`config.mk`:
```
export PLATFORM = asap7
export DESIGN_NAME = unit_control_mc
export DESIGN_NICKNAME = d
export VERILOG_FILES = /design/src/rtl/uc_pkg.sv /design/src/rtl/uc_lat_counter.sv /design/src/rtl/unit_control_mc.sv
export SDC_FILE = /design/constraint.sdc
export NUM_CORES = 1
export LEC_CHECK = 0
export BUFFER_PORTS_ARGS = -buffer_cell BUFx2_ASAP7_75t_R
export CAP_MARGIN = 20
export CORE_MARGIN = 1
export CORE_UTILIZATION = 49
export CORNER = TC
export DETAILED_ROUTE_END_ITERATION = 10
export GPL_TIMING_DRIVEN = 0
export MAX_ROUTING_LAYER = M5
export PLACE_DENSITY = 0.89
export SYNTH_ARGS = -nofsm -noshare
export SYNTH_HDL_FRONTEND = slang
export SYNTH_SLANG_ARGS = --single-unit
export TNS_END_PERCENT = 30
```
`constraint.sdc`:
```
# times in ps, capacitances in fF
create_clock -name clk -period 240 [get_ports clk]
set_clock_uncertainty 10 [all_clocks]
set_input_delay 24 -clock clk [delete_from_list [all_inputs] [get_ports clk]]
set_output_delay 24 -clock clk [all_outputs]
set_load 0.5 [all_outputs]
```
`src/rtl/uc_pkg.sv`:
```
// uc_pkg: shared state encoding, opcode constants and decode helpers for the
// multicycle control sequencer (unit_control_mc) and its latency counter.
package uc_pkg;

  // State encoding is visible on the debug/trace port, so values are fixed.
  typedef enum logic [2:0] {
    ST_INIT    = 3'd0,
    ST_FETCH   = 3'd1,
    ST_DECODE  = 3'd2,
    ST_EXEC    = 3'd3,
    ST_COMMIT  = 3'd4,
    ST_WAIT_IN = 3'd5,
    ST_HALT    = 3'd6,
    ST_IRQ     = 3'd7
  } uc_state_e;

  // Opcode field (instruction bits [7:4]).
  localparam logic [3:0] OP_ALU   = 4'b0001;
  localparam logic [3:0] OP_MULT  = 4'b0010;
  localparam logic [3:0] OP_DIV   = 4'b0011;
  localparam logic [3:0] OP_STORE = 4'b0101;
  localparam logic [3:0] OP_LOAD  = 4'b0110;
  localparam logic [3:0] OP_LI    = 4'b0111;
  localparam logic [3:0] OP_MOV   = 4'b1000;
  localparam logic [3:0] OP_IN    = 4'b1001;
  localparam logic [3:0] OP_OUT   = 4'b1010;

  // Operation field value that turns a STORE into a STOREINST.
  localparam logic [3:0] OPER_STOREINST = 4'b0001;

  // Full 8-bit instruction codes {opcode, operation}.
  localparam logic [7:0] CODE_NOOP       = 8'b0000_0000;
  localparam logic [7:0] CODE_HALT       = 8'b0000_0001;
  localparam logic [7:0] CODE_GETPC      = 8'b0000_0010;
  localparam logic [7:0] CODE_B          = 8'b0100_0000;
  localparam logic [7:0] CODE_BL         = 8'b0100_0001;
  localparam logic [7:0] CODE_GETTIME    = 8'b1011_0000;
  localparam logic [7:0] CODE_GETQUANTUM = 8'b1011_0011;

  // Datapath strobes that are decoded from the state being entered.
  typedef struct packed {
    logic reg_write;
    logic mem_write;
    logic inst_write;
    logic in_req;
    logic new_out;
    logic pc_write;
  } uc_strobes_t;

  // True when the instruction writes a result into the register file.
  function automatic logic uc_writes_reg(input logic [3:0] opc, input logic [3:0] oper);
    logic [7:0] code;
    logic       wr;
    code = {opc, oper};
    case (opc)
      OP_ALU, OP_MULT, OP_DIV, OP_LOAD, OP_LI, OP_MOV, OP_IN: wr = 1'b1;
      default: wr = (code == CODE_BL) || (code == CODE_GETPC) ||
                    (code == CODE_GETTIME) || (code == CODE_GETQUANTUM);
    endcase
    return wr;
  endfunction

  // Successor of FETCH: short instructions skip DECODE, IN waits for the
  // device, HALT parks, everything else is decoded.
  function automatic uc_state_e uc_fetch_next(input logic [3:0] opc, input logic [3:0] oper);
    logic [7:0] code;
    uc_state_e  nxt;
    code = {opc, oper};
    if ((code == CODE_NOOP) || (code == CODE_B) || (code == CODE_BL) || (opc == OP_LI)) begin
      nxt = ST_COMMIT;
    end else if (opc == OP_IN) begin
      nxt = ST_WAIT_IN;
    end else if (code == CODE_HALT) begin
      nxt = ST_HALT;
    end else begin
      nxt = ST_DECODE;
    end
    return nxt;
  endfunction

  // Strobe pattern for a given state; only COMMIT, WAIT_IN and IRQ drive any.
  function automatic uc_strobes_t uc_strobes(input uc_state_e st, input logic [3:0] opc,
                                             input logic [3:0] oper);
    uc_strobes_t s;
    s = '0;
    case (st)
      ST_WAIT_IN: s.in_req = 1'b1;
      ST_COMMIT: begin
        s.pc_write  = 1'b1;
        s.reg_write = uc_writes_reg(opc, oper);
        if (opc == OP_STORE) begin
          if (oper == OPER_STOREINST) s.inst_write = 1'b1;
          else                        s.mem_write  = 1'b1;
        end
        s.new_out = (opc == OP_OUT);
      end
      ST_IRQ: begin
        // Vector load: PC takes the vector, datapath writes the link register.
        s.pc_write  = 1'b1;
        s.reg_write = 1'b1;
      end
      default: s = '0;
    endcase
    return s;
  endfunction

endpackage

```
`src/rtl/uc_lat_counter.sv`:
```
// uc_lat_counter: EXEC-stretch counter. Loaded with LAT-1 on leaving DECODE,
// decremented once per EXEC cycle, zero flag tells the sequencer to commit.
module uc_lat_counter #(
  parameter int CNT_W = 4
) (
  input  logic             clk,
  input  logic             rst_n,
  input  logic             i_load,
  input  logic [CNT_W-1:0] i_load_val,
  input  logic             i_dec,
  output logic             o_zero
);

  logic [CNT_W-1:0] r_cnt;

  // Load has priority over decrement; the two never coincide in practice.
  always_ff @(posedge clk or negedge rst_n) begin
    if (!rst_n) begin
      r_cnt <= '0;
    end else if (i_load) begin
      r_cnt <= i_load_val;
    end else if (i_dec) begin
      r_cnt <= r_cnt - CNT_W'(1);
    end
  end

  assign o_zero = (r_cnt == '0);

endmodule

```
`src/rtl/unit_control_mc.sv`:
```
// unit_control_mc: multicycle control sequencer. Walks each instruction through
// FETCH/DECODE/EXEC/COMMIT, stretches EXEC for MULT/DIV/LOAD, handshakes IN,
// parks on HALT and strobes datapath write enables from registered outputs.
// Optional feature macro: UC_IRQ_EN (interrupt entry at instruction boundary).
module unit_control_mc #(
  parameter int MUL_LAT  = 2,
  parameter int DIV_LAT  = 8,
  parameter int LOAD_LAT = 1,
  parameter int CNT_W    = 4
) (
  input  logic       clk,
  input  logic       rst_n,
  input  logic [3:0] opcode,
  input  logic [3:0] operation,
  input  logic       in_ready,
  input  logic       wake_up,
  input  logic       irq,
  output logic [2:0] state,
  output logic       reg_write,
  output logic       mem_write,
  output logic       inst_write,
  output logic       in_req,
  output logic       new_out,
  output logic       pc_write,
  output logic       done_inst,
  output logic       irq_take
);

  import uc_pkg::*;

  // Counter preload values: EXEC spans exactly LAT cycles, so load LAT-1.
  localparam logic [CNT_W-1:0] MUL_LOAD  = CNT_W'(MUL_LAT - 1);
  localparam logic [CNT_W-1:0] DIV_LOAD  = CNT_W'(DIV_LAT - 1);
  localparam logic [CNT_W-1:0] LOAD_LOAD = CNT_W'(LOAD_LAT - 1);

  uc_state_e        r_state;
  uc_state_e        w_state_next;
  uc_strobes_t      r_strobes;
  uc_strobes_t      w_strobes_next;
  logic             r_done_inst;
  logic             r_irq_take;
  logic             w_irq;
  logic             w_is_lat;
  logic [CNT_W-1:0] w_lat_load;
  logic             w_cnt_load;
  logic             w_cnt_dec;
  logic             w_cnt_zero;

`ifdef UC_IRQ_EN
  assign w_irq = irq;
`else
  // Interrupts compiled out: the port stays, the request is ignored.
  logic w_unused_irq;
  assign w_unused_irq = irq;
  assign w_irq        = 1'b0;
`endif

  // Classify the opcode into the multicycle classes and pick the preload.
  always_comb begin
    w_is_lat   = 1'b1;
    w_lat_load = '0;
    case (opcode)
      OP_MULT: w_lat_load = MUL_LOAD;
      OP_DIV:  w_lat_load = DIV_LOAD;
      OP_LOAD: w_lat_load = LOAD_LOAD;
      default: w_is_lat = 1'b0;
    endcase
  end

  assign w_cnt_load = (r_state == ST_DECODE) && w_is_lat;
  assign w_cnt_dec  = (r_state == ST_EXEC) && !w_cnt_zero;

  uc_lat_counter #(
    .CNT_W(CNT_W)
  ) u_lat_counter (
    .clk       (clk),
    .rst_n     (rst_n),
    .i_load    (w_cnt_load),
    .i_load_val(w_lat_load),
    .i_dec     (w_cnt_dec),
    .o_zero    (w_cnt_zero)
  );

  // Next-state logic; interrupts are only taken at instruction boundaries
  // (COMMIT) or from HALT, so no instruction is ever aborted.
  always_comb begin
    w_state_next = r_state;
    case (r_state)
      ST_INIT:    w_state_next = ST_FETCH;
      ST_FETCH:   w_state_next = uc_fetch_next(opcode, operation);
      ST_DECODE:  w_state_next = w_is_lat ? ST_EXEC : ST_COMMIT;
      ST_EXEC:    w_state_next = w_cnt_zero ? ST_COMMIT : ST_EXEC;
      ST_WAIT_IN: w_state_next = in_ready ? ST_COMMIT : ST_WAIT_IN;
      ST_HALT: begin
        // wake_up wins over a simultaneous irq: the HALT retires first.
        if (wake_up)    w_state_next = ST_COMMIT;
        else if (w_irq) w_state_next = ST_IRQ;
      end
      ST_COMMIT:  w_state_next = w_irq ? ST_IRQ : ST_FETCH;
      ST_IRQ:     w_state_next = ST_FETCH;
      default:    w_state_next = ST_INIT;
    endcase
  end

  // Strobes are a function of the state being entered so the registered
  // copies line up exactly with the state register.
  assign w_strobes_next = uc_strobes(w_state_next, opcode, operation);

  // Sequencer state plus registered outputs.
  always_ff @(posedge clk or negedge rst_n) begin
    if (!rst_n) begin
      r_state     <= ST_INIT;
      r_strobes   <= '0;
      r_done_inst <= 1'b0;
      r_irq_take  <= 1'b0;
    end else begin
      r_state     <= w_state_next;
      r_strobes   <= w_strobes_next;
      r_done_inst <= (r_state == ST_COMMIT);
`ifdef UC_IRQ_EN
      r_irq_take  <= (w_state_next == ST_IRQ);
`else
      r_irq_take  <= 1'b0;
`endif
    end
  end

  assign state      = r_state;
  assign reg_write  = r_strobes.reg_write;
  assign mem_write  = r_strobes.mem_write;
  assign inst_write = r_strobes.inst_write;
  assign in_req     = r_strobes.in_req;
  assign new_out    = r_strobes.new_out;
  assign pc_write   = r_strobes.pc_write;
  assign done_inst  = r_done_inst;
  assign irq_take   = r_irq_take;

endmodule
```
`asap7_excerpts/config.mk`:
```
# Excerpt of asap7/config.mk
# A value set with ?= is a default, which the design's own settings replace.
export DONT_USE_CELLS          = *x1p*_ASAP7* *xp*_ASAP7*
export DONT_USE_CELLS          += SDF* ICG*
export MIN_ROUTING_LAYER       ?= M2
export MIN_CLK_ROUTING_LAYER   ?= M4
export MAX_ROUTING_LAYER       ?= M7
```
`asap7_excerpts/tech.lef`:
```
# Excerpt of asap7/lef/asap7_tech_1x_201209.lef
LAYER M2
  TYPE ROUTING ;
  DIRECTION HORIZONTAL ;
  WIDTH 0.018 ;
  PITCH 0.045 0.036 ;
END M2
LAYER M3
  TYPE ROUTING ;
  DIRECTION VERTICAL ;
  PITCH 0.036 ;
  WIDTH 0.018 ;
END M3
LAYER M4
  TYPE ROUTING ;
  DIRECTION HORIZONTAL ;
  PITCH 0.048 ;
  WIDTH 0.024 ;
END M4
LAYER M5
  TYPE ROUTING ;
  DIRECTION VERTICAL ;
  PITCH 0.048 ;
  WIDTH 0.024 ;
END M5
LAYER M6
  TYPE ROUTING ;
  DIRECTION HORIZONTAL ;
  PITCH 0.064 ;
  WIDTH 0.032 ;
END M6
LAYER M7
  TYPE ROUTING ;
  DIRECTION VERTICAL ;
  PITCH 0.064 ;
  WIDTH 0.032 ;
  TYPE ROUTING ;
  DIRECTION VERTICAL ;
END M7
# Excerpt of asap7/lef/asap7sc7p5t_28_R_1x_220121a.lef
SITE asap7sc7p5t
  CLASS CORE ;
  SIZE 0.054 BY 0.270 ;
END asap7sc7p5t
```
`asap7_excerpts/setRC.tcl`:
```
# Excerpt of asap7/setRC.tcl
# Resistance in kohm and capacitance in fF, per um of wire. Final timing uses extracted values instead.
set_layer_rc -layer M2 -resistance 4.62311E-02 -capacitance 1.84542E-01
set_layer_rc -layer M3 -resistance 3.63251E-02 -capacitance 1.53955E-01
set_layer_rc -layer M4 -resistance 2.03083E-02 -capacitance 1.89434E-01
set_layer_rc -layer M5 -resistance 1.93005E-02 -capacitance 1.71593E-01
set_layer_rc -layer M6 -resistance 1.18619E-02 -capacitance 1.76146E-01
set_layer_rc -layer M7 -resistance 1.25311E-02 -capacitance 1.47030E-01
set_wire_rc -signal -resistance 3.23151E-02 -capacitance 1.73323E-01
set_wire_rc -clock -resistance 5.13971E-02 -capacitance 1.44549E-01
```
`asap7_excerpts/cells.lib`:
```
/* An excerpt, not the whole library; the values are those that the flow read. It holds, for a
   selection of cell families, the type with the most total area after synthesis (run 1). It also
   covers part of the worst setup path after synthesis (run 1). Some of that path's arcs have their
   delay table, in full. Where several tables fit an arc's edges, the slowest sets its delay; tables
   that set no delay on this path are left out. The other tables are samples, cut to their first
   index points. Units and nominal conditions, the same in each file, are given once. Other cells,
   attributes and tables are omitted. */
/* asap7/lib/NLDM/asap7sc7p5t_INVBUF_RVT_TT_nldm_220122.lib.gz */
library (asap7sc7p5t_INVBUF_RVT_TT_nldm_211120) {
  delay_model : table_lookup;
  capacitive_load_unit (1,ff);
  leakage_power_unit : "1pW";
  time_unit : "1ps";
  voltage_unit : "1V";
  input_threshold_pct_fall : 50;
  input_threshold_pct_rise : 50;
  nom_temperature : 25;
  nom_voltage : 0.7;
  output_threshold_pct_fall : 50;
  output_threshold_pct_rise : 50;
  slew_lower_threshold_pct_fall : 10;
  slew_lower_threshold_pct_rise : 10;
  slew_upper_threshold_pct_fall : 90;
  slew_upper_threshold_pct_rise : 90;
  operating_conditions (PVT_0P7V_25C) {
    process : 1;
    temperature : 25;
    voltage : 0.7;
  }
  lu_table_template (delay_template_7x7_x1) {
    variable_1 : input_net_transition;
    variable_2 : total_output_net_capacitance;
  }
  cell (INVx1_ASAP7_75t_R) {
    area : 0.04374;
    leakage_power () {
      value : 51.1588;
    }
    pin (Y) {
      direction : output;
      function : "!A";
      timing () {
        related_pin : "A";
        timing_sense : negative_unate;
        timing_type : combinational;
        cell_rise (delay_template_7x7_x1) {
          index_1 ("5, 10, 20, 40, 80, 160, 320");
          index_2 ("0.72, 1.44, 2.88, 5.76, 11.52, 23.04, 46.08");
          values ( \
            "6.90715, 9.84125, 15.5755, 26.9756, 49.6911, 95.0852, 185.841", \
            "8.69936, 11.6159, 17.3129, 28.738, 51.4415, 96.774, 187.526", \
            "11.5932, 15.2686, 21.1646, 32.4575, 55.0418, 100.506, 191.151", \
            "15.6899, 20.6986, 28.2361, 39.9619, 62.513, 107.798, 198.791", \
            "21.0838, 28.1233, 38.7407, 54.3196, 77.9532, 123.03, 213.516", \
            "28.5652, 38.3047, 53.061, 74.7708, 106.1, 154.007, 243.749", \
            "38.8422, 52.0426, 72.259, 102.852, 146.785, 210.057, 305.864" \
          );
        }
      }
    }
    pin (A) {
      direction : input;
      capacitance : 0.619928;
    }
  }
}
/* asap7/lib/NLDM/asap7sc7p5t_OA_RVT_TT_nldm_211120.lib.gz */
library (asap7sc7p5t_OA_RVT_TT_nldm_211120) {
  lu_table_template (delay_template_7x7_x1) {
    variable_1 : input_net_transition;
    variable_2 : total_output_net_capacitance;
  }
  cell (OA211x2_ASAP7_75t_R) {
    area : 0.11664;
    pin (Y) {
      direction : output;
      function : "(A1 * B * C) + (A2 * B * C)";
      timing () {
        related_pin : "B";
        timing_sense : positive_unate;
        timing_type : combinational;
        when : "(A1 * A2 * C)";
        cell_fall (delay_template_7x7_x1) {
          index_1 ("5, 10, 20, 40, 80, 160, 320");
          index_2 ("1.44, 2.88, 5.76, 11.52, 23.04, 46.08, 92.16");
          values ( \
            "35.09, 39.0991, 45.5272, 56.2338, 75.6081, 113.393, 188.486", \
            "36.8354, 40.8781, 47.2683, 57.9714, 77.4708, 115.231, 190.341", \
            "40.1358, 44.159, 50.5925, 61.3056, 80.8182, 118.601, 193.693", \
            "47.7278, 51.6978, 58.1822, 68.9126, 88.4301, 126.244, 201.343", \
            "61.6576, 65.7377, 72.195, 82.9658, 102.491, 140.269, 215.308", \
            "82.877, 87.5061, 94.5731, 105.796, 125.486, 163.275, 238.28", \
            "113.474, 118.779, 126.622, 138.773, 158.961, 196.839, 271.905" \
          );
        }
      }
    }
    pin (A1) {
      direction : input;
      capacitance : 0.488092;
    }
    pin (A2) {
      direction : input;
      capacitance : 0.516908;
    }
    pin (B) {
      direction : input;
      capacitance : 0.393812;
    }
    pin (C) {
      direction : input;
      capacitance : 0.404454;
    }
  }
  cell (OA21x2_ASAP7_75t_R) {
    area : 0.10206;
    leakage_power () {
      value : 177.822;
    }
    pin (Y) {
      direction : output;
      function : "(A1 * B) + (A2 * B)";
    }
    pin (A1) {
      direction : input;
      capacitance : 0.554684;
    }
    pin (A2) {
      direction : input;
      capacitance : 0.584891;
    }
    pin (B) {
      direction : input;
      capacitance : 0.572654;
    }
  }
}
/* asap7/lib/NLDM/asap7sc7p5t_SEQ_RVT_TT_nldm_220123.lib */
library (asap7sc7p5t_SEQ_RVT_TT_nldm_220123) {
  power_lut_template (passive_power_template_7x1) {
    variable_1 : input_transition_time;
  }
  cell (DFFASRHQNx1_ASAP7_75t_R) {
    area : 0.37908;
    leakage_power () {
      value : 288.555;
    }
    pin (QN) {
      direction : output;
      function : "IQN";
    }
    pin (CLK) {
      direction : input;
      capacitance : 0.462899;
      internal_power () {
        when : "(!D * !RESETN * !SETN * !QN)";
        rise_power (passive_power_template_7x1) {
          index_1 ("5, 10");
          values ( \
            "0.267014, 0.264108" \
          );
        }
      }
    }
    pin (D) {
      direction : input;
      capacitance : 0.561679;
    }
    pin (RESETN) {
      direction : input;
      capacitance : 0.73979;
    }
    pin (SETN) {
      direction : input;
      capacitance : 1.07945;
    }
    ff (IQN,IQNN) {
      clear : "!SETN";
      clocked_on : "CLK";
      next_state : "!D";
      preset : "!RESETN";
    }
  }
}
/* asap7/lib/NLDM/asap7sc7p5t_SIMPLE_RVT_TT_nldm_211120.lib.gz */
library (asap7sc7p5t_SIMPLE_RVT_TT_nldm_211120) {
  cell (OR4x1_ASAP7_75t_R) {
    area : 0.10206;
    leakage_power () {
      value : 88.8269;
    }
    pin (Y) {
      direction : output;
      function : "(A) + (B) + (C) + (D)";
    }
    pin (A) {
      direction : input;
      capacitance : 0.596175;
    }
    pin (B) {
      direction : input;
      capacitance : 0.551855;
    }
    pin (C) {
      direction : input;
      capacitance : 0.547777;
    }
    pin (D) {
      direction : input;
      capacitance : 0.567232;
    }
  }
}
```
# Word level (Yosys, flattened, before mapping)
# Cells that the tools add are included.
[word_totals]
register_bits = 14
output_inout_bits = 11
elab_cells = 74
[op_classes]
add_sub_neg = 1
eq_ne = 26
n_mux = 21
reduce_logical = 17
[op_table]
columns = ["op", "count"]
rows = [
  ["$eq A3 B3 Y1 const B", 7],
  ["$mux W3", 6],
  ["$pmux W3 S6", 1],
  ["$eq A8 B7 Y1 const B", 2],
  ["$eq A8 B8 Y1 const B", 2],
  ["$eq A4 B3 Y1 const B", 3],
  ["$eq A4 B4 Y1 const B", 3],
  ["$eq A4 B1 Y1 const B", 2],
  ["$eq A4 B2 Y1 const B", 2],
  ["$eq A8 B1 Y1 const B", 1],
  ["$eq A8 B2 Y1 const B", 1],
  ["$logic_not A8 Y1", 1],
  ["$mux W1", 8],
  ["$mux W4", 2],
  ["$reduce_or A7 Y1", 1],
  ["$eq A3 B2 Y1 const B", 2],
  ["$logic_or A1 B1 Y1", 6],
  ["$pmux W3 S2", 1],
  ["$reduce_or A3 Y1", 2],
  ["$logic_not A4 Y1", 1],
  ["$mux W2", 2],
  ["$sub A4 B1 Y4 const B", 1],
  ["$eq A3 B1 Y1 const B", 1],
  ["$logic_not A3 Y1", 1],
  ["5 further kinds", 6],
]

# Longest topological paths before layout
# Gate-level depths: netlist (run 1).
[logic_depth]
ltp_word = 9
depth_mapped = 7
depth_no_buf = 5

# Hierarchy
# From an unflattened synthesis (run 1), not the netlist that was laid out.
[unflattened]
cells_unflattened = 103
area_unflattened_um2 = 13.501
[modules_own_cells]
columns = ["mod", "n_inst", "cells_per_inst", "area_per_inst_um2", "seq_area_each_um2"]
rows = [
  ["unit_control_mc", 1, 81, 9.987, 3.791],
  ["uc_lat_counter", 1, 22, 3.514, 1.516],
]

# Worst setup path after synthesis (run 1)
# Ideal clock, no wire load.
[synth_path]
path_type = "reg-to-reg"
from = "register r_state[2] (netlist: state[2])"
to = "register r_state[1] (netlist: state[1])"
arrival_time_ps = 238.4
path_slack_ps = -29.7
path_stages_with_launch = 6
path_buffers = 0
period_less_slack_ps = 269.7
cell_sequence = "DFFASRHQNx1 -> INVx2 -> OR4x2 -> OR2x6 -> OA211x2 -> INVx1"
[synth_via]
elab_chain_len = 3
word_cells_on_any_way = 10
[synth_rtl]
columns = ["item", "line_no", "source"]
rows = [
  ["start, declared", "unit_control_mc.sv:36", "uc_state_e r_state;"],
  ["start signal, assigned", "unit_control_mc.sv:117", "r_state <= w_state_next;"],
  ["$eq A3 B3 Y1 / $logic_not A3 Y1 (equally long branches)", "unit_control_mc.sv:88", "case (r_state)"],
  ["$reduce_or A3 Y1 (no source line)", "-", ""],
  ["$pmux W3 S6 *", "unit_control_mc.sv:88", ""],
  ["named net w_state_next[1]", "unit_control_mc.sv:37", "uc_state_e w_state_next;"],
]
# Mark *: on every way through the listed nets, which the timed path passes. The rest lies on a longest branch.
# A chain may end at the register's enable or synchronous reset.

# Worst setup path after layout (run 1)
# Same ends and word-level chain as after synthesis.

# Use of the excerpt's cells after synthesis (run 1)
[synth_cells_by_type]
columns = ["cell", "count", "area_um2"]
rows = [
  ["DFFASRHQNx1", 14, 5.307],
  ["INVx1", 18, 0.787],
  ["OA21x2", 7, 0.714],
  ["OR4x1", 6, 0.612],
  ["OA211x2", 2, 0.233],
  ["types not in the excerpt (27)", 63, 6.415],
  ["all cells", 110, 14.070],
]

# Cell delays on the worst setup path before layout (run 1)
# Ideal clock, no wire load.
[synth_launch]
path_type = "reg-to-reg"
launch_clk_at_ps = 0.0
[synth_arcs]
columns = ["cell", "pins", "edge_in_out", "input_transition_ps", "load_fF", "arc_delay_ps", "out_arrival_ps"]
rows = [
  ["DFFASRHQNx1", "CLK to QN", "rise to rise", 0.0, 4.48, 71.1, 71.1],
  ["INVx2", "A to Y", "rise to fall", 52.6, 5.40, 25.9, 97.0],
  ["OR4x2", "C to Y", "fall to fall", 29.3, 3.11, 54.9, 152.0],
  ["OR2x6", "A to Y", "fall to fall", 23.4, 3.30, 31.2, 183.2],
  ["OA211x2", "B to Y", "fall to fall", 11.9, 3.88, 43.7, 226.9],
  ["INVx1", "A to Y", "fall to rise", 23.8, 0.56, 11.5, 238.4],
]
[synth_path_end]
arrival_time_ps = 238.4
required_time_ps = 208.7
path_slack_ps = -29.7

==> results.ini, run 1 <==
[status]
status = complete, but fails checks
violations = negative setup slack

[logic_synthesis]
synth_top_area_share_pct = 37.7
synth-xor-area-share_pct = 1.14
synthCells = 110
synth-seq-area-share_pct = 37.7
synth_area_leaders = DFFASRHQNx1, INVx1, OA21x2
ys_warn_count = 1
synth_compound_area_share_pct = 17.7
synth-async-reset-ratio_pct = 100
synth_top_cell_by_area = DFFASRHQNx1
synth_area_sq_um = 14.1
synth_comb_area_leader = simple AND/OR/NAND/NOR gates
synth_area_per_cell_sq_um = 0.128
synthSimpleGateAreaFrac_pct = 32.1
synthAdderAreaFrac_pct = 0
synth.most_common_cell = INVx1
synthFlopType = DFFASRHQNx1
synthDistinctLibCells = 32
synth_common_cells = INVx1, DFFASRHQNx1, OA21x2, OR3x1, OR4x1
synth-seq-cells = 14

[routing]
firstDrtPassIters = 2
routed_wl_um = 271
drc = 0
ant_nets = 0
drt_first_iter_violations = 20
wl_per_cell_um = 1.38
vias_per_cell = 6.11
route.vias.total = 1197

[global_route]
grt.total_usage_pct = 8.86
grt_pass1_wl_um = 469
grt_max_degree = 15
grt_pass1_vias = 1098
overflow = 0

[power_and_ir_drop]
sequentialPowerShare_pct = 25.9
power_frac_clock_pct = 12.4
pwr-share-comb_pct = 61.7
vdd_drop_max_v = 0.0103
p_per_area_mw_per_mm2 = 21100
switching_power_mw = 0.154
p_int_mw = 0.240
cellLeakagePower_nw = 13.9
power_switching_share_pct = 39.1
finalPower_mw = 0.394

[finish]
stdcell_count = 196
drive_gt1_share_pct = 42.4
fin_nets = 172
n_antenna_cell = 0
area_delta_synth_final_pct = 33.2

[critical_path]
cp_max_fo = 6
cp-start-kind = flop
cp.required_ps = 259
worstPathArrival_ps = 272
end_kind = flop
crit_type = reg2reg

[min_path]
hold_path.class = in2async

[placed_design]
placed_cells = 181
post-dp-hpwl_um = 207
port_buffers = 20
dp_slack_ps = -47.5
gp_congestion = 0.558

[timing]
fin_tns_setup_ps = -84.5
setup_viol = 9
grt_setup_unrepaired = yes
worst_pin_slew_ps = 56.9
layout_setup_ws_ps = -12.7
relSlewSlack_pct = 82.2
fin_crit_ps = 253
max_freq_mhz = 3960
hold_viol = 0
holdWs_ps = 0.456
fin_crit_sh_pct = 105
drv_slew = 0

[floorplan]
io_pins = 24
coreArea_sq_um = 27.1
fp.dieW_um = 7.36
die_area_sq_um = 54.1
initial_core_util_pct = 51.8
die_h_um = 7.36
rows = 19

[clock_network]
cts_made_buffers = 3
cts_root_buf = BUFx2
clock_sinks = 14
clock_latency_ps = 43
clk_pin_slew_ps = 27
cts_buffer_depth = 2
htree_levels = 1
tritoncts = done

[run]
drv_cap = 0

## sequential cells by signal, summed over array words and instances (netlist names)
signal               count
in_req                   1
done_inst                1
mem_write                1
inst_write               1
reg_write                1
state                    3
pc_write                 1
u_lat_counter.r_cnt      4
new_out                  1
## per-stage QoR
step / cell area [sq um] / util (%)
CTS: 18.6 / 68.6
global route: 18.7 / 69.0
detailed placement: 17.3 / 63.6
finish: 18.7 / 69.0
global placement: 17.3 / 63.6
floorplan: 14.7 / -
## cell type report
cell class                 count  area (sq um)
inverter                      21         0.991
timing repair buffer          31          2.45
sequential                    14          5.31
fill                         135          8.41
multi-input combinational     68          7.23
buffer                         5         0.598
tie                           15         0.656
tap                           38          1.11
clock buffer                   4         0.394
## final timing paths
kind,to,from,cells past startpoint,slack [ps]
worst max-delay path,state[1],state[2],5,-13
worst min-delay path,in_req,rst_n,3,0.5
worst max register to register,state[1],state[2],5,-13
worst min register to register,u_lat_counter.r_cnt[3],u_lat_counter.r_cnt[3],2,58
max in group asynchronous,u_lat_counter.r_cnt[0],rst_n,3,199
min in group clk,inst_write,opcode[2],3,7
## power groups by stage
stage / Sequential (mW) / Clock [mW] / Combinational [mW]
2_1_floorplan: 0.109 / 0 / 0.165
3_3_place_gp: 0.111 / 0 / 0.198
3_5_place_dp: 0.112 / 0 / 0.201
4_1_cts: 0.102 / 0.0486 / 0.236
5_1_grt: 0.103 / 0.0506 / 0.254
6_report: 0.102 / 0.0490 / 0.243
## metal layers
metal,track usage [%],vias up,wire length (um)
M1,-,462,-
M2,15.1,628,93
M3,14.1,97,139
M4,1.45,10,33
M5,2.39,0,6
M6,-,0,0
M7,-,-,0
## worst max-delay path, cell delays in order (launching register included)
cell and delay (ps):
DFFASRHQNx1 69, INVx2 18, OR4x2 52, OR2x6 30
OA211x2 45, INVx1 13
## placed cells by master (no fill, tap or decap), drive strengths merged
| cell | netlist | layout |
|---|---|---|
| AOI21 | 4 | 4 |
| BUF | 5 | 40 |
| INV | 21 | 21 |
| XOR2 | 1 | 1 |
| NAND2 | 5 | 5 |
| NOR2 | 2 | 2 |
| AND5 | 1 | 1 |
| DFFASRHQN | 14 | 14 |
| AO21 | 5 | 5 |
| OA211 | 2 | 2 |
| OR2 | 2 | 2 |
| OA21 | 7 | 7 |
| OR3 | 6 | 6 |
| OAI22 | 2 | 2 |
| OR4 | 8 | 8 |
| AO32 | 1 | 1 |
| TIELO | 1 | 1 |
| AND4 | 8 | 8 |
| OAI21 | 2 | 2 |
| TIEHI | 1 | 14 |
| OR5 | 1 | 1 |
| NOR3 | 1 | 1 |
| AND2 | 4 | 4 |
| AND3 | 6 | 6 |
## kinds of logic (layout without fill, tap and decap cells)
family | Yosys count | after routing
AOI/OAI and AO/OA | 23 | 23
xor gates and xnor gates | 1 | 1
buffers and inverters | 26 | 61
DFF | 14 | 14
other | 2 | 15
and+or+nand+nor | 44 | 44
## what timing repair did
item,in CTS,in global routing
hold endpoints to repair,14,0
setup endpoints to repair,10,9
pin swaps,8,2
setup buffers,8,1
hold buffers,2,0
resized for setup,1,2
(Power assumes the default switching activity.)
==> run 2: changes to the inputs <==
- ABC_AREA: not set -> 1
- CORE_UTILIZATION: 49 -> 50
- HOLD_SLACK_MARGIN: not set -> 10.0
==> results.ini, run 2 <==
[timing]
grt_setup_unrepaired = yes
setup_viol = 10
holdWs_ps = 17.7
hold_viol = 0
fin_tns_setup_ps = -140
drv_slew = 0
fin_crit_sh_pct = 108
worst_pin_slew_ps = 62.0
layout_setup_ws_ps = -18.8
fin_crit_ps = 259
relSlewSlack_pct = 80.6
max_freq_mhz = 3860

[floorplan]
coreArea_sq_um = 30.3
rows = 20
io_pins = 24
die_h_um = 7.68
initial_core_util_pct = 53.2
die_area_sq_um = 59.0
fp.dieW_um = 7.68

[critical_path]
max_stage_delay_ps = 82
cp_top_family = simple AND/OR/NAND/NOR gates
crit_type = reg2reg
cpMostUsedCell = NAND2x2
critPathBufInv = 2
cp-start-kind = flop
end_kind = flop
cp.required_ps = 258
worstPathArrival_ps = 277
cp_cell_sequence = INVx5, NAND2x2, NOR2x2, NAND2x2, NAND2x2, NOR2x2, OAI21x1, BUFx12, NOR3x2
critPathSlowestCell = DFFASRHQNx1
cp_max_fo = 6

[finish]
stdcell_count = 214
largest_reg_flops = 4
drive_gt1_share_pct = 40.8
final_util_pct = 70.0
n_antenna_cell = 0
final_cell_mix = BUFx2, INVx1, DFFASRHQNx1, TIEHIx1, NAND2x1
layout_commonest_cell = BUFx2
fill_cells = 148
fin_nets = 188
area_delta_synth_final_pct = 31.6
top_register = u_lat_counter.r_cnt

[power_and_ir_drop]
cellLeakagePower_nw = 14.9
sequentialPowerShare_pct = 25.7
pwr-share-comb_pct = 63.2
p_per_area_mw_per_mm2 = 20900
p_int_mw = 0.252
power_switching_share_pct = 43.3
switching_power_mw = 0.193
vdd_drop_max_v = 0.0132
finalPower_mw = 0.444
power_frac_clock_pct = 11.0

[logic_synthesis]
synth_common_cells = INVx1, DFFASRHQNx1, NAND2x1, NOR2x1, NAND2x2
synthFlopType = DFFASRHQNx1
synthCells = 122
synth_top_area_share_pct = 32.9
synth_area_per_cell_sq_um = 0.132
synth_top_cell_by_area = DFFASRHQNx1
synth_area_leaders = DFFASRHQNx1, NOR3x2, NAND2x1
synthDistinctLibCells = 32
synth-seq-area-share_pct = 32.9
synth_area_sq_um = 16.1
synth-async-reset-ratio_pct = 100
synth-seq-cells = 14
synth.most_common_cell = INVx1
ys_warn_count = 1

[status]
violations = negative setup slack
status = complete, but fails checks

[clock_network]
cts_root_buf = BUFx2
clk_pin_slew_ps = 26
cts_buffer_depth = 2
tritoncts = done
clock_sinks = 14
clock_latency_ps = 42
htree_levels = 1
cts_made_buffers = 3

[routing]
routed_wl_um = 261
firstDrtPassIters = 3
wl_per_cell_um = 1.22
ant_nets = 0
drt_first_iter_violations = 12
vias_per_cell = 5.10
drc = 0
route.vias.total = 1091

[placed_design]
gp_congestion = 0.520
placed_cells = 196
port_buffers = 21
post-dp-hpwl_um = 207

[global_route]
overflow = 0
grt_pass1_vias = 1151
grt_pass1_wl_um = 475
grt_max_degree = 15
grt.total_usage_pct = 8.13

[run]
drv_cap = 0

[min_path]
hold_path.class = in2async

run 2: cell types whose count changed after synthesis, sizes merged, moves of 3 or more:
cell   change
NAND2     +14
NOR2      +10
INV        +8
AND4       -7
OR4        -7
NOR3       +4
OA21       -4
AO21       -3
AOI22      +3
OAI21      +3
OR3        -3
run 2: worst paths after layout:
kind | end | from | slack, ps | cells after the start
setup / recovery | new_out | state[1] | -19 | 9
hold / removal | u_lat_counter.r_cnt[3] | rst_n | 18 | 4
setup reg to reg | new_out | state[1] | -19 | 9
hold reg to reg | u_lat_counter.r_cnt[3] | u_lat_counter.r_cnt[3] | 47 | 1
max in group asynchronous | state[0] | rst_n | 182 | 4
min in group clk | new_out | opcode[0] | 18 | 3
run 2: stage by stage:
stage / instance area (sq um) / setup slack [ps]
after global routing: 21.2 / -29.9
after CTS: 21.0 / -15.9
after floorplan: 16.7 / -19.7
final: 21.2 / -18.8
after detailed placement: 19.4 / -34.6
after global placement: 19.4 / -31.3
run 2: what timing repair did:
action,CTS,global route
gates resized for setup,7,0
hold endpoints to repair,15,0
hold buffers,5,0
setup buffers,6,3
endpoints found under the setup margin,10,10
pin swaps,4,2
run 2: routing by layer:
layer | GRT usage [%] | up-vias | part of all wire (%) | wire (um)
M7 | - | - | 0 | 0
M6 | - | 0 | 0 | 0
M5 | 2.45 | 0 | 3.1 | 8
M4 | 1.20 | 9 | 5.4 | 14
M3 | 13.8 | 37 | 55 | 143
M2 | 12.8 | 582 | 36 | 95
M1 | - | 463 | - | -
run 2: final cells by class:
class | instances | area (sq um) | share of cell area [%]
Multi-Input combinational cell | 74 | 8.94 | 42.1
Tie cell | 15 | 0.656 | 3.09
Inverter | 29 | 1.50 | 7.08
Sequential cell | 14 | 5.31 | 25.0
Buffer | 3 | 0.452 | 2.13
Timing Repair Buffer | 35 | 2.80 | 13.2
Clock buffer | 4 | 0.394 | 1.86
Tap cell | 40 | 1.17 | 5.50
run 2: power by group through the flow:
stage               clock [mW]  sequential (mW)  combinational, mW
finish                  0.0490            0.114              0.281
global route            0.0526            0.116              0.295
CTS                     0.0494            0.114              0.272
detailed placement           0            0.123              0.234
global placement             0            0.122              0.230
floorplan                    0            0.120              0.199
run 2: tightest hold or removal path: cells and delay by family:
family | cells | cell delay (ps)
buffers and inverters | 4 | 81
run 2: logic make-up (layout without fill, tap and decap cells):
| group | Yosys count | after routing | synth area share, % |
|---|---|---|---|
| AO/OA/AOI/OAI | 21 | 21 | 16.1 |
| buffers and inverters | 32 | 71 | 11.8 |
| flip-flops | 14 | 14 | 32.9 |
| other | 2 | 15 | 0.542 |
| AND/OR/NAND/NOR | 53 | 53 | 38.6 |
==> run 3: changes to the inputs <==
- CORE_UTILIZATION: 50 -> 60
- PLACE_DENSITY: 0.89 -> 0.95
- SKIP_CTS_REPAIR_TIMING: not set -> 1
- SYNTH_HIERARCHICAL: not set -> 1
- SYNTH_MINIMUM_KEEP_SIZE: not set -> 0
- clock period: 240 -> 333 ps (I/O delays scaled with it)
==> results.ini, run 3 <==
[critical_path]
crit_type = reg2reg
worstPathArrival_ps = 301
cp_max_fo = 7
end_kind = flop
r2r-end = in_req
reg2reg_depth = 9
cp-start-kind = flop
cp.required_ps = 347
r2r_slack_ps = 46
worstReg2RegStart = u_lat_counter/r_cnt[1]

[routing]
routed_wl_um = 260
drc = 0
wl_m3_um = 144
vias_per_cell = 5.49
route.vias.total = 1153
drt-m2-wl_um = 82
wl_per_cell_um = 1.24
drt_first_iter_violations = 16
firstDrtPassIters = 2
ant_nets = 0
m4_length_um = 23

[global_route]
grt_pass1_wl_um = 446
grt_pass1_vias = 1119
overflow = 0
grt.total_usage_pct = 8.64
grt_max_degree = 15

[timing]
fin_crit_ps = 287
grt_setup_unrepaired = no
max_freq_mhz = 3490
drv_slew = 0
fin_crit_sh_pct = 86.1
setup_viol = 0
fin_tns_setup_ps = 0
hold_viol = 0
relSlewSlack_pct = 80.1
worst_pin_slew_ps = 63.8
layout_setup_ws_ps = 46.3

[power_and_ir_drop]
sequentialPowerShare_pct = 27.1
cellLeakagePower_nw = 14.0
vdd_drop_max_v = 0.00902
p_per_area_mw_per_mm2 = 14700
p_int_mw = 0.163
power_frac_clock_pct = 11.6
power_switching_share_pct = 46.1
pwr-share-comb_pct = 61.3
switching_power_mw = 0.139

[finish]
fin_nets = 186
largest_reg_flops = 4
final_cell_mix = BUFx2, INVx1, NOR2x1
area_delta_synth_final_pct = 21.2
layout_commonest_cell = BUFx2
top_register = u_lat_counter/r_cnt
drive_gt1_share_pct = 30.2
n_antenna_cell = 0

[clock_network]
cts_root_buf = BUFx2
clock_sinks = 14
clk_pin_slew_ps = 26
clock_latency_ps = 42
tritoncts = done
cts_made_buffers = 3
htree_levels = 1
cts_buffer_depth = 2

[logic_synthesis]
synth_top_area_share_pct = 31.2
synth-seq-cells = 14
ys_warn_count = 33
synth_area_leaders = DFFASRHQNx1, NOR2x1, NAND2x1
synthDistinctLibCells = 33
synth_area_sq_um = 17.0
synth.most_common_cell = INVx1
synthFlopType = DFFASRHQNx1
synth_top_cell_by_area = DFFASRHQNx1
synth-async-reset-ratio_pct = 100
synthCells = 134
synth-seq-area-share_pct = 31.2
synth_common_cells = INVx1, NOR2x1, NAND2x1, DFFASRHQNx1, OAI21x1
synth_area_per_cell_sq_um = 0.127

[status]
status = completed

[placed_design]
dp_slack_ps = 49.4
port_buffers = 19
gp_congestion = 0.523
post-dp-hpwl_um = 218

[run]
drv_cap = 0

[floorplan]
die_area_sq_um = 53.6
initial_core_util_pct = 62.6
rows = 19
coreArea_sq_um = 27.1
fp.dieW_um = 7.32
io_pins = 24
die_h_um = 7.32

[min_path]
hold_path.class = in2async

==> run 3: cell types whose count changed after synthesis, moves of 4 or more <==
cell,previous run,this run
BUFx6f,0,4
NOR2x1,9,18
NAND2x2,6,2
INVx1,23,19
NOR3x2,4,0
NOR3x1,1,5
==> run 3: cell type report <==
class	count	area, sq um
Buffer	8	0.933
Clock buffer	4	0.394
Fill cell	147	6.56
Inverter	25	1.27
Multi-Input combinational cell	84	9.35
Sequential cell	14	5.31
Tap cell	38	1.11
Tie cell	16	0.700
Timing Repair Buffer	21	1.53
==> run 3: power groups by stage <==
stage	sequential, mW	clock (mW)	combinational, mW
3_5_place_dp	0.0835	0	0.185
3_3_place_gp	0.0828	0	0.180
6_report	0.0819	0.0352	0.185
5_1_grt	0.0831	0.0369	0.194
4_1_cts	0.0821	0.0355	0.186
2_1_floorplan	0.0821	0	0.157
==> run 3: worst max-delay path by stage <==
stage	start	end	slack (ps)	cells after the start
6_report	u_lat_counter/r_cnt[1]	in_req	46	9
5_1_grt	u_lat_counter/r_cnt[1]	in_req	38	9
4_1_cts	u_lat_counter/r_cnt[1]	in_req	47	9
3_5_place_dp	u_lat_counter/r_cnt[1]	in_req	49	9
3_3_place_gp	u_lat_counter/r_cnt[1]	in_req	53	9
2_1_floorplan	u_lat_counter/r_cnt[1]	in_req	64	9
==> run 3: through the flow <==
stage               power [mW]  hold WS [ps]  std cells  utilization (%)  cell area (sq um)
global route             0.314          11.6        210             75.8               20.6
global placement         0.262          30.5        204             73.8               20.0
detailed placement       0.268          31.2        204             73.8               20.0
floorplan                0.239          2.14        147                -               17.6
CTS                      0.303         -19.8        208             75.3               20.4
finish                   0.302          11.6        210             75.8               20.6
==> run 3: layer usage <==
| metal | track usage, % | vias up | share of wire, % |
|---|---|---|---|
| M7 | - | - | 0 |
| M6 | - | 0 | 0 |
| M5 | 2.88 | 0 | 3.8 |
| M4 | 1.53 | 10 | 8.8 |
| M3 | 14.5 | 56 | 55 |
| M2 | 13.3 | 624 | 32 |
| M1 | - | 463 | - |
==> run 3: cells by family after synthesis <==
| logic type | share of synthesized area, % |
|---|---|
| flip-flops | 31.2 |
| buffers and inverters | 13.0 |
| AND/OR/NAND/NOR | 36.0 |
| XOR/XNOR | 3.95 |
| other | 0.773 |
| AO/OA/AOI/OAI | 15.1 |
==> run 3: critical path: stages (launching register included) <==
cell	delay [ps]
DFFASRHQNx1	85
NAND3x2	34
NOR2x1	17
INVx1	14
NAND3x1	16
OAI21x1	15
NOR2x1	21
NAND2x2	30
INVx3	11
AOI21x1	12
